===== src/rtl/mpeg_word_packer.sv =====
// -----------------------------------------------------------------------------
// mpeg_word_packer
//
// Read-side drain for the MPEG output byte FIFO. Pops bytes (1-cycle read
// latency), packs them big-endian into 32-bit words and presents them on a
// valid/ready interface. At end of stream any partial word is flushed with a
// byte-keep mask and a last flag, after which done is raised.
//
// Ports:
//   clk, rst_n     system clock, asynchronous active-low reset
//   fifo_dout      FIFO read data, valid the cycle after fifo_rd
//   fifo_empty     FIFO empty flag
//   fifo_rd        FIFO pop strobe (combinational)
//   stream_end     sticky level: no more bytes will enter the FIFO
//   out_data       packed word, first byte in [31:24]
//   out_keep       byte-valid mask, keep[3] covers [31:24]
//   out_last       marks the final partial word
//   out_valid      word valid
//   out_ready      downstream accept
//   byte_cnt       bytes captured (wraps)
//   word_cnt       words accepted downstream (wraps)
//   done           sticky, flush complete
//   err_late_data  sticky, FIFO went non-empty after done
// -----------------------------------------------------------------------------
module mpeg_word_packer #(
  parameter int CNT_W = 32
) (
  input  logic             clk,
  input  logic             rst_n,
  input  logic [7:0]       fifo_dout,
  input  logic             fifo_empty,
  output logic             fifo_rd,
  input  logic             stream_end,
  output logic [31:0]      out_data,
  output logic [3:0]       out_keep,
  output logic             out_last,
  output logic             out_valid,
  input  logic             out_ready,
  output logic [CNT_W-1:0] byte_cnt,
  output logic [CNT_W-1:0] word_cnt,
  output logic             done,
  output logic             err_late_data
);

  typedef enum logic [1:0] {
    ST_RUN   = 2'd0,
    ST_FLUSH = 2'd1,
    ST_DONE  = 2'd2
  } state_t;

  state_t           r_state;
  state_t           w_state_nxt;

  logic [1:0]       r_cnt;       // next byte slot, 0 = [31:24]
  logic [31:0]      r_acc;       // word under assembly, or the skid word
  logic             r_acc_full;  // r_acc holds a complete word waiting
  logic             r_rd_d;      // a byte arrives on fifo_dout this cycle

  logic [31:0]      r_out_data;
  logic [3:0]       r_out_keep;
  logic             r_out_last;
  logic             r_out_valid;
  logic [CNT_W-1:0] r_byte_cnt;
  logic [CNT_W-1:0] r_word_cnt;
  logic             r_done;
  logic             r_err_late;

  logic             w_out_free;
  logic             w_word_done;
  logic             w_skid_stall;
  logic             w_direct_load;
  logic             w_drain_load;
  logic             w_flush_load;
  logic             w_fifo_rd;

  // MSB-first keep mask for a partial word of n bytes.
  function automatic logic [3:0] partial_keep(input logic [1:0] n);
    case (n)
      2'd1:    return 4'b1000;
      2'd2:    return 4'b1100;
      2'd3:    return 4'b1110;
      default: return 4'b0000;
    endcase
  endfunction

  // ---------------------------------------------------------------------------
  // Control: read strobe, load selection, next state
  // ---------------------------------------------------------------------------
  always_comb begin
    // NOTE: every signal assigned here gets a default first so no path can
    // leave one unassigned, which would otherwise infer a latch.
    w_state_nxt   = r_state;
    w_out_free    = ~r_out_valid | out_ready;
    w_word_done   = r_rd_d & (r_cnt == 2'd3);
    // A word completes now but the output register cannot take it; it goes to
    // the skid, so the byte that a read issued now would return has no home.
    w_skid_stall  = w_word_done & ~w_out_free;
    // Gated with rst_n so no pop is issued while reset is held.
    w_fifo_rd     = rst_n & (r_state == ST_RUN) & ~fifo_empty & ~r_acc_full
                    & ~w_skid_stall;
    w_direct_load = w_word_done & w_out_free;
    w_drain_load  = r_acc_full & w_out_free;
    w_flush_load  = (r_state == ST_FLUSH) & (r_cnt != 2'd0) & w_out_free;

    case (r_state)
      ST_RUN: begin
        if (stream_end & fifo_empty & ~r_rd_d & ~w_fifo_rd & ~r_acc_full)
          w_state_nxt = ST_FLUSH;
      end
      ST_FLUSH: begin
        if ((r_cnt == 2'd0) & ~r_out_valid)
          w_state_nxt = ST_DONE;
      end
      ST_DONE: begin
        w_state_nxt = ST_DONE;
      end
      default: begin
        w_state_nxt = ST_RUN;
      end
    endcase
  end

  always_ff @(posedge clk or negedge rst_n) begin
    if (!rst_n) begin
      r_state <= ST_RUN;
    end else begin
      // NOTE: sequential state is updated with non-blocking assignments so
      // every flop samples pre-edge values regardless of statement order.
      r_state <= w_state_nxt;
    end
  end

  // ---------------------------------------------------------------------------
  // Datapath: byte capture, skid, output register, counters, status
  // ---------------------------------------------------------------------------
  always_ff @(posedge clk or negedge rst_n) begin
    if (!rst_n) begin
      r_cnt       <= 2'd0;
      r_acc       <= 32'h0;
      r_acc_full  <= 1'b0;
      r_rd_d      <= 1'b0;
      r_out_data  <= 32'h0;
      r_out_keep  <= 4'h0;
      r_out_last  <= 1'b0;
      r_out_valid <= 1'b0;
      r_byte_cnt  <= '0;
      r_word_cnt  <= '0;
      r_done      <= 1'b0;
      r_err_late  <= 1'b0;
    end else begin
      r_rd_d <= w_fifo_rd;

      // Byte capture. Slot 0 clears the low bytes so that a flushed partial
      // word carries zeros in its unused slots.
      if (r_rd_d) begin
        r_byte_cnt <= r_byte_cnt + CNT_W'(1);
        r_cnt      <= r_cnt + 2'd1;
        case (r_cnt)
          2'd0: r_acc <= {fifo_dout, 24'h0};
          2'd1: r_acc[23:16] <= fifo_dout;
          2'd2: r_acc[15:8]  <= fifo_dout;
          default: begin
            if (!w_out_free) begin
              r_acc      <= {r_acc[31:8], fifo_dout};
              r_acc_full <= 1'b1;
            end
          end
        endcase
      end

      // Captures are blocked while the skid is full, so the drain never
      // collides with a write of r_acc above.
      if (w_drain_load)
        r_acc_full <= 1'b0;

      // Flush and capture never coincide: no reads are issued outside RUN.
      if (w_flush_load)
        r_cnt <= 2'd0;

      // Output register. At most one load source is active in any cycle.
      if (w_direct_load) begin
        r_out_data  <= {r_acc[31:8], fifo_dout};
        r_out_keep  <= 4'b1111;
        r_out_last  <= 1'b0;
        r_out_valid <= 1'b1;
      end else if (w_drain_load) begin
        r_out_data  <= r_acc;
        r_out_keep  <= 4'b1111;
        r_out_last  <= 1'b0;
        r_out_valid <= 1'b1;
      end else if (w_flush_load) begin
        r_out_data  <= r_acc;
        r_out_keep  <= partial_keep(r_cnt);
        r_out_last  <= 1'b1;
        r_out_valid <= 1'b1;
      end else if (out_ready) begin
        r_out_valid <= 1'b0;
      end

      if (r_out_valid & out_ready)
        r_word_cnt <= r_word_cnt + CNT_W'(1);

      if (w_state_nxt == ST_DONE)
        r_done <= 1'b1;

      if ((r_state == ST_DONE) & ~fifo_empty)
        r_err_late <= 1'b1;
    end
  end

  assign fifo_rd       = w_fifo_rd;
  assign out_data      = r_out_data;
  assign out_keep      = r_out_keep;
  assign out_last      = r_out_last;
  assign out_valid     = r_out_valid;
  assign byte_cnt      = r_byte_cnt;
  assign word_cnt      = r_word_cnt;
  assign done          = r_done;
  assign err_late_data = r_err_late;

endmodule


===== config.mk =====
export PLATFORM = ihp-sg13g2
export DESIGN_NAME = mpeg_word_packer
export DESIGN_NICKNAME = d
export VERILOG_FILES = /design/src/rtl/mpeg_word_packer.sv
export SDC_FILE = /design/constraint.sdc
export NUM_CORES = 1
export LEC_CHECK = 0
export BUFFER_PORTS_ARGS = -buffer_cell sg13g2_buf_2
export CORE_MARGIN = 20
export CORE_UTILIZATION = 50
export CTS_CLUSTER_DIAMETER = 80
export DETAILED_ROUTE_END_ITERATION = 6
export GPL_TIMING_DRIVEN = 0
export MAX_ROUTING_LAYER = Metal4
export PLACE_DENSITY = 0.78
export SYNTH_ARGS = -nofsm -noshare
export SYNTH_HDL_FRONTEND = slang
export SYNTH_SLANG_ARGS = --single-unit

===== constraint.sdc =====
create_clock -name clk -period 1.2 [get_ports clk]
set_input_delay 0.24 -clock clk [delete_from_list [all_inputs] [get_ports clk]]
set_output_delay 0.24 -clock clk [all_outputs]
set_load 0.05 [all_outputs]

# Word level (Yosys, flattened, before mapping)
# Cells that the tools add are included.
# op_classes
mux	28
n_addsub	3
n_eq_ne	9
bitwise	28
n_reduce_logical	16
# op_table
op	count
32-bit two-way mux	3
32-bit by 1-bit adder with 32-bit output, second input constant	2
8-bit one-hot mux with 3 select lines	2
8-bit one-hot mux with 2 select lines	2
1-bit bitwise AND	17
3-bit AND reduction	5
4-bit two-way mux	3
4-bit one-hot mux with 3 select lines	1
1-bit two-way mux	11
1-bit inverter	10
2-bit nonzero test	5
2-bit equality test, second input constant	4
2-bit two-way mux	4
8-bit two-way mux	1
2-bit by 1-bit inequality test with 1-bit output, second input constant	3
2-bit one-hot mux with 3 select lines	1
2-bit by 1-bit equality test with 1-bit output, second input constant	2
2-bit zero test	2
4-bit nonzero test	1
3-bit nonzero test	1
3-bit OR reduction	1
2-bit by 1-bit adder with 2-bit output, second input constant	1
2-bit OR reduction	1
1-bit bitwise OR	1
# totals
output_inout_bits	105
elab_cells	100
ff_bits	142
in_bits	13

# Longest topological paths before layout
# Gate-level depths: netlist (run 1).
# logic_depth
ltp_word	12
depth_mapped	8
mapped_depth_nobuf	5

# Worst setup path before layout (run 1)
# OpenSTA, ideal clock, no wires.
# synth_timing
path_type	register to register
start	register r_out_valid (netlist: out_valid)
end	register r_word_cnt[29] (netlist: word_cnt[29])
slack_ns	-0.265
setup_ns	0.129
t_arrival_ns	1.336
t_required_ns	1.071
n_path_buf	3
synth_period_minus_slack_ns	1.465
path_stages_with_launch	9
cell_sequence	dfrbpq_1 > buf_8 > and4_1 > buf_8 > nand4_1 > or3_1 > buf_4 > nor3_2 > xor2_1
# synth_between
elab_chain_cells	1
# synth_lines
item	line	text
from (decl)	62	logic r_out_valid;
from (signal assigned)	145	r_out_valid <= 1'b0;
from (signal assigned)	185	r_out_valid <= 1'b1;
from (signal assigned)	190	r_out_valid <= 1'b1;
1-bit bitwise AND	200	if (r_out_valid & out_ready)
to (signal assigned)	201	r_word_cnt <= r_word_cnt + CNT_W'(1);
to (decl)	64	logic [CNT_W-1:0] r_word_cnt;
# Every way passes these cells.
# A chain may end at the register's enable or synchronous reset.

# Worst setup path after layout (run 1)
# layout_timing
start	register r_word_cnt[22] (netlist: word_cnt[22])
end	register r_word_cnt[31] (netlist: word_cnt[31])
# layout_between
elab_chain_cells	1
# layout_lines
item	line
32-bit by 1-bit adder with 32-bit output	201
# Every way passes these cells.

==> out/metrics.cfg, run 1 <==
[grt]
grt_pass1_wl_mm=33.4
grt_start_max_net_pins=17
track_usage=0.113
grt_antenna_before_repair=0
grt_pass1_vias=4692
global_route.overflow_total=0

[critical_path]
cp-end-kind=flip-flop
crit_type=flip-flop to flip-flop
critPathTopFamily=simple AND/OR/NAND/NOR gates
crit_slowest_cell=nor3_1
critPathArrivalTime_ns=1.48
required_ns=1.44
rrSetupSlack_ns=-0.04
crit_chain=and4_1, nand4_1, nor3_1, nand3_1, xnor2_1
cpPeakStageDelay_ns=0.24
critPathMaxFanout=4
crit_buf_inv=0
startpoint_type=flip-flop

[power]
power_mw=18.2
p_leak_nw=543
power.density_mw_per_mm2=1230
vdd_drop_max_v=0.0127

[clocking]
cts_buffer_depth=3
clk_latency_ns=0.37
cts.sinks=142
cts_made_buffers=49
cts_tree=built
clkTransAtPathRegs_ns=0.02
cts_max_level=5
holdBufCountCts=0
cts_root_buf=buf_8

[sta]
fin_crit_ns=1.24
fmax_ghz=0.806
finalMaxSlewViolations=0
finalHoldViolCount=0
maxSlewHeadroom=0.900
hold_ws_ns=0.0670
drv_fanout=1
setup_ws_ns=-0.0409
min_period_over_period=1.03
rsz0062_at_grt=yes
setup_viol=8
fin_skew_ns=0.0131
worstMarginPinSlew_ns=0.250

[detailed_routing]
wirelength_mm=22.1
drt_iter0_drc=297
vias=4508
drt_first_pass_iters=4
wire_per_inst_um=28.5
post-route-drc-count=0
postRouteAntennaNets=0
vias_per_cell=5.83

[floorplanning]
initial_core_util=0.519
die_area_sq_mm=0.0356
ios=118
fp.dieW_um=189
coreArea_sq_mm=0.0213
well_tap_count=0
die_h_um=189
row_count=38

[cells_and_area]
multiInputGateArea_sq_mm=0.00382
layout-drive-gt1-share=0.335
fin_cells=773
syn2layout_area_growth_pct=33.9
fillCellCount=904
final_cell_mix=buf_2, dfrbpq_1, buf_1, nand2_1, mux2_1
nets=773
utilization=0.695
regArea_sq_mm=0.00700
final_common_cell=buf_2
antenna_cells=0

[placed_design]
dp_hpwl_mm=15.6
io_buffers=117
place_congestion=0.653
dp.cells=662

[worst_hold_path]
worst_hold_path_type=primary input to flip-flop

[yosys]
yosysUniqueCellTypes=28
syn_inst=508
post_synth.cell_area_avg_sq_um=21.8
yosysSeqAreaShare=0.629
netlist_area_sq_mm=0.0111
ys_seq_elements=142
synth_fp_nets=521
ys_warn_count=1
synthFlopType=dfrbpq_1

[run_status]
status=finished, violations left
violations=fanout limit, setup timing

[run]
cap_violations=0

cells in the mapped netlist (all sizes together), types with 12 or more instances:
master	n	area, sq um
nor2	26	196
dfrbpq	142	6960
nand2	76	552
nand3	21	191
mux2	50	907
xor2	23	334
nand4	12	131
xnor2	42	610
nor3	12	145
buf	27	321
inv	13	70.8
o21ai	26	236
flip-flops by register name, summed over array words and instances (netlist names):
signal         cells
r_state            2
out_valid          1
out_data          32
out_last           1
word_cnt          32
r_rd_d             1
done               1
r_cnt              2
err_late_data      1
r_acc             32
r_acc_full         1
byte_cnt          32
out_keep           4
through the flow:
step | cell area [sq um] | setup TNS [ns] | setup slack, ns
6_report | 14800 | -0.116 | -0.0409
5_1_grt | 14800 | -3.83 | -0.137
4_1_cts | 14400 | -0.0307 | -0.0197
3_5_place_dp | 12500 | -28.66 | -0.599
3_3_place_gp | 12200 | -137.54 | -1.24
2_1_floorplan | 11200 | -2.14 | -0.138
routing by layer:
metal | up-vias | GRT usage | wire length (um)
Metal1 | 2330 | - | -
Metal2 | 2108 | 0.210 | 12300
Metal3 | 70 | 0.126 | 9330
Metal4 | 0 | 0 | 457
Metal5 | - | - | 0
final cells by class:
cell class	instances	area share
Sequential cell	142	0.473
Clock buffer	50	0.102
Timing Repair Buffer	209	0.135
Multi-Input combinational cell	326	0.258
Clock inverter	14	0.00515
Inverter	13	0.00478
Buffer	19	0.0214
worst register-to-register path, stage delays in order (launching register included):
cell	delay, ns
dfrbpq_1	0.20
and4_1	0.20
nand4_1	0.21
nor3_1	0.24
nand3_1	0.15
xnor2_1	0.11
report_power, final:
part | internal, mW | switching, mW
Combinational | 1.72 | 2.28
Sequential | 8.07 | 0.448
Clock | 3.99 | 1.68
path summary, 6_finish.rpt:
check | end | cells after the start | startpoint
max | word_cnt[31] | 5 | word_cnt[22]
min in group asynchronous | r_acc_full | 2 | rst_n
min | r_state[0] | 3 | stream_end
max reg2reg | word_cnt[31] | 5 | word_cnt[22]
max in group asynchronous | r_acc[12] | 4 | rst_n
min reg2reg | byte_cnt[31] | 1 | byte_cnt[31]
kinds of logic (layout without fill, tap and decap cells):
kind of cell              count (synthesis)  count (layout)  synth area share
muxes                                    50              50            0.0820
DFF                                     142             142             0.629
xor gates and xnor gates                 65              65            0.0853
and+or+nand+nor                         181             181             0.143
AOI/OAI and AO/OA                        30              30            0.0249
buffers and inverters                    40             305            0.0354
what timing repair did:
| action | 4_1_cts | 5_1_grt |
|---|---|---|
| pin swaps | 18 | 20 |
| endpoints found under the setup margin | 92 | 82 |
| resized for setup | 38 | 31 |
| setup buffers | 30 | 29 |
(Power assumes the default switching activity.)
==> inputs of run 2 (changes only) <==
- CORE_UTILIZATION: 50 -> 45
- PLACE_DENSITY: 0.78 -> 0.71
==> out/metrics.cfg, run 2 (synthesis results as in run 1) <==
[detailed_routing]
wirelength_mm=22.0
vias=4427
postRouteAntennaNets=0
wire_per_inst_um=28.9
post-route-drc-count=0
drt_iter0_drc=199
vias_per_cell=5.80
drt_first_pass_iters=4

[sta]
drv_fanout=1
fin_skew_ns=0.00456
setup_ws_ns=-0.0475
finalHoldViolCount=0
maxSlewHeadroom=0.900
finalMaxSlewViolations=0
fin_crit_ns=1.25
fmax_ghz=0.802
min_period_over_period=1.04
setup_viol=9
rsz0062_at_grt=yes
worstMarginPinSlew_ns=0.250

[clocking]
cts.sinks=142
holdBufCountCts=0
cts_tree=built
cts_made_buffers=49
cts_buffer_depth=3
cts_root_buf=buf_8
cts_max_level=5
clkTransAtPathRegs_ns=0.03
clk_latency_ns=0.37

[critical_path]
crit_buf_inv=2
r2r_start=word_cnt[9]
critPathTopFamily=flip-flops
critPathArrivalTime_ns=1.01
cp-end-kind=output pin
critPathMaxFanout=5
startpoint_type=flip-flop
crit_type=flip-flop to output pin
crit_slowest_cell=dfrbpq_2
required_ns=0.96
rrSetupSlack_ns=-0.02
crit_chain=buf_2, nor2b_2, a21oi_2, buf_8
r2r-end=word_cnt[28]
r2r_cells=8
cpPeakStageDelay_ns=0.20

[power]
p_leak_nw=688
vdd_drop_max_v=0.0130
power.density_mw_per_mm2=1230

[worst_hold_path]
worst_hold_path_type=primary input to flip-flop
hp-start=stream_end
hold_path_depth=3
min_to=r_state[0]

[grt]
global_route.overflow_total=0
grt_pass1_wl_mm=33.0
track_usage=0.104
grt_pass1_vias=4693
grt_antenna_before_repair=0
grt_start_max_net_pins=17

[placed_design]
place_congestion=0.659
place_ws_ns=-0.596
io_buffers=117
dp_hpwl_mm=15.7

[floorplanning]
die_h_um=197
initial_core_util=0.467
well_tap_count=0
die_area_sq_mm=0.0387
ios=118
fp.dieW_um=197
coreArea_sq_mm=0.0237
row_count=40

[cells_and_area]
antenna_cells=0
syn2layout_area_growth_pct=32.1
layout-drive-gt1-share=0.346
nets=764
final_common_cell=buf_2
final_cell_mix=buf_2, dfrbpq_1, buf_1, nand2_1, mux2_1
utilization=0.618

[run]
cap_violations=0

[run_status]
violations=fanout limit, setup timing
status=finished, violations left

==> run 2: power by group <==
part           internal, mW  switching, mW
registers              8.08          0.434
logic                  1.50           2.21
clock network          3.98           1.70
==> run 2: repair_timing <==
item / 4_1_cts / 5_1_grt
resized for setup: 40 / 28
pin swaps: 21 / 27
setup buffers: 34 / 16
endpoints found under the setup margin: 93 / 84
==> run 2: layout make-up <==
cell class | instances | area, sq um
plain buffers | 18 | 247
fillers | 1156 | 9050
clock inverters | 14 | 76.2
clock buffers | 49 | 1500
inverters | 13 | 70.8
multi-input cells | 326 | 3830
repair buffers | 201 | 1880
flip-flops and latches | 142 | 7010
==> run 2: routing by layer <==
layer | routed length, um | global-route usage
Metal3 | 9270 | 0.116
Metal5 | 0 | -
Metal2 | 12500 | 0.192
Metal4 | 255 | 0
==> run 2: worst max path at each step <==
stage                    from           end  cells after the start
detailed placement  out_ready   out_data[6]                      9
global placement        rst_n       fifo_rd                      4
CTS                 out_valid  word_cnt[29]                      8
global route        out_valid  word_cnt[28]                      8
finish              out_valid       fifo_rd                      4
floorplan           out_valid  word_cnt[29]                      8
==> run 2: metrics by stage <==
stage / area [sq um] / std cells / setup TNS [ns] / power, mW / hold slack (ns)
after floorplan: 11200 / 508 / -2.14 / 10.9 / 0.257
after global placement: 12200 / 625 / -141.20 / 11.9 / 0.271
after detailed placement: 12500 / 661 / -37.48 / 12.1 / 0.276
after CTS: 14400 / 750 / -0.468 / 18.0 / 0.0488
after global routing: 14600 / 763 / -2.94 / 18.6 / 0.0652
final: 14600 / 763 / -0.110 / 17.9 / 0.0627
==> run 2: worst reg2reg max path, stage by stage (launching register included) <==
cell and delay (ns):
dfrbpq_1 0.21, and4_1 0.18, nand4_1 0.11, buf_2 0.11, or3_1 0.14, buf_8 0.10, buf_1 0.09, nor2_2 0.06
xnor2_1 0.09
==> inputs of run 3 (changes only) <==
- CORE_ASPECT_RATIO: not set -> 1.1
- SKIP_LAST_GASP: not set -> 1
==> out/metrics.cfg, run 3 (synthesis results as in run 1) <==
[placed_design]
io_buffers=117
place_area_sq_mm=0.0125
dp_hpwl_mm=15.4
place_congestion=0.660
dp.cells=662

[clocking]
cts.sinks=142
clkTransAtPathRegs_ns=0.03
cts_buffer_depth=3
cts_made_buffers=49
cts_root_buf=buf_8
cts_max_level=5
clk_latency_ns=0.36
cts_tree=built

[critical_path]
required_ns=1.44
startpoint_type=flip-flop
r2r_cells=8
cp-end-kind=flip-flop
critPathArrivalTime_ns=1.48
r2r_start=byte_cnt[1]
r2r-end=byte_cnt[21]
critPathMaxFanout=6
rrSetupSlack_ns=-0.04
crit_type=flip-flop to flip-flop

[sta]
rsz0062_at_grt=yes
setup_ws_ns=-0.0383
fin_skew_ns=0.00596
min_period_over_period=1.03
setup_viol=18
maxSlewHeadroom=0.903
drv_fanout=1
finalHoldViolCount=0
hold_ws_ns=0.0754
fin_crit_ns=1.24
worstMarginPinSlew_ns=0.244
finalMaxSlewViolations=0
fmax_ghz=0.808

[cells_and_area]
multiInputGateArea_sq_mm=0.00381
fillCellCount=1153
final_cell_mix=buf_2, dfrbpq_1, buf_1, nand2_1, mux2_1
fin_area_sq_mm=0.0146
final_common_cell=buf_2
nets=763
regArea_sq_mm=0.00700
syn2layout_area_growth_pct=31.6
layout-drive-gt1-share=0.326
antenna_cells=0
fin_cells=763

[power]
intPower_mw=13.6
clockPowerShare=0.317
power.density_mw_per_mm2=1230
p_leak_nw=690
vdd_drop_max_v=0.0245
power_switching_mw=4.30
seqPwrFrac=0.477
p_comb_frac=0.206
swShare=0.241

[grt]
grt_pass1_wl_mm=32.1
global_route.overflow_total=0
track_usage=0.101
grt_pass1_vias=4602
grt_start_max_net_pins=17
grt_antenna_before_repair=0

[run_status]
status=finished, violations left
violations=fanout limit, setup timing

[detailed_routing]
vias=4380
vias_per_cell=5.74
post-route-drc-count=0
wire_per_inst_um=27.6
drt_first_pass_iters=4
drt_iter0_drc=190
postRouteAntennaNets=0
wirelength_mm=21.1

[floorplanning]
die_h_um=204
well_tap_count=0
coreArea_sq_mm=0.0237
ios=118
fp.dieW_um=189
die_area_sq_mm=0.0387
initial_core_util=0.467
row_count=42

[worst_hold_path]
hold_path_depth=3
min_to=r_state[0]
hp-start=stream_end
worst_hold_path_type=primary input to flip-flop

[run]
cap_violations=0

[run 3: worst max-delay path by stage]
stage | start | endpoint | slack (ns) | depth (start not counted)
6_report | byte_cnt[1] | byte_cnt[21] | -0.04 | 8
5_1_grt | r_rd_d | byte_cnt[27] | -0.12 | 8
4_1_cts | out_valid | word_cnt[23] | -0.06 | 7
3_5_place_dp | rst_n | fifo_rd | -0.68 | 8
3_3_place_gp | rst_n | fifo_rd | -1.25 | 4
2_1_floorplan | out_valid | word_cnt[29] | -0.14 | 8
[run 3: layer usage]
layer | routed length [um] | share of wire | GRT usage
Metal5 | 0 | 0 | -
Metal4 | 415 | 0.020 | 0
Metal2 | 11800 | 0.56 | 0.191
Metal3 | 8850 | 0.42 | 0.110
[run 3: area by class of cell]
class                   instances  share of cell area
clock buffers                  50               0.104
repair buffers                201               0.127
inverters                      13             0.00486
clock inverters                14             0.00524
flip-flops and latches        142               0.481
plain buffers                  17              0.0163
multi-input cells             326               0.262
[run 3: per-stage QoR]
step / utilization / setup TNS (ns) / power, mW / setup WS (ns)
2_1_floorplan: - / -2.14 / 10.9 / -0.138
6_report: 0.614 / -0.330 / 17.9 / -0.0383
5_1_grt: 0.614 / -3.08 / 18.5 / -0.123
3_5_place_dp: 0.527 / -28.82 / 12.0 / -0.677
3_3_place_gp: 0.516 / -138.03 / 11.9 / -1.25
4_1_cts: 0.605 / -0.296 / 17.9 / -0.0555
[run 3: worst max-delay path, cell delays in order, from the launching register on]
cell	delay, ns
dfrbpq_2	0.20
nand4_1	0.11
buf_4	0.11
nor4_2	0.15
buf_1	0.11
and2_1	0.10
buf_8	0.08
nand4_1	0.14
xnor2_1	0.12
[run 3: power by group through the flow]
stage                     registers, mW  clock network [mW]  logic (mW)
after floorplan                    9.52                   0        1.39
after global placement             8.55                   0        3.35
after detailed placement           8.57                   0        3.47
after CTS                          8.54                5.72        3.61
after global routing               8.62                5.94        3.92
final                              8.52                5.66        3.69
[run 3: repair_timing]
action	CTS	global route
resized for setup	36	23
hold buffers	0	0
setup buffers	27	21
pin swaps	19	24
setup endpoints to repair	95	78
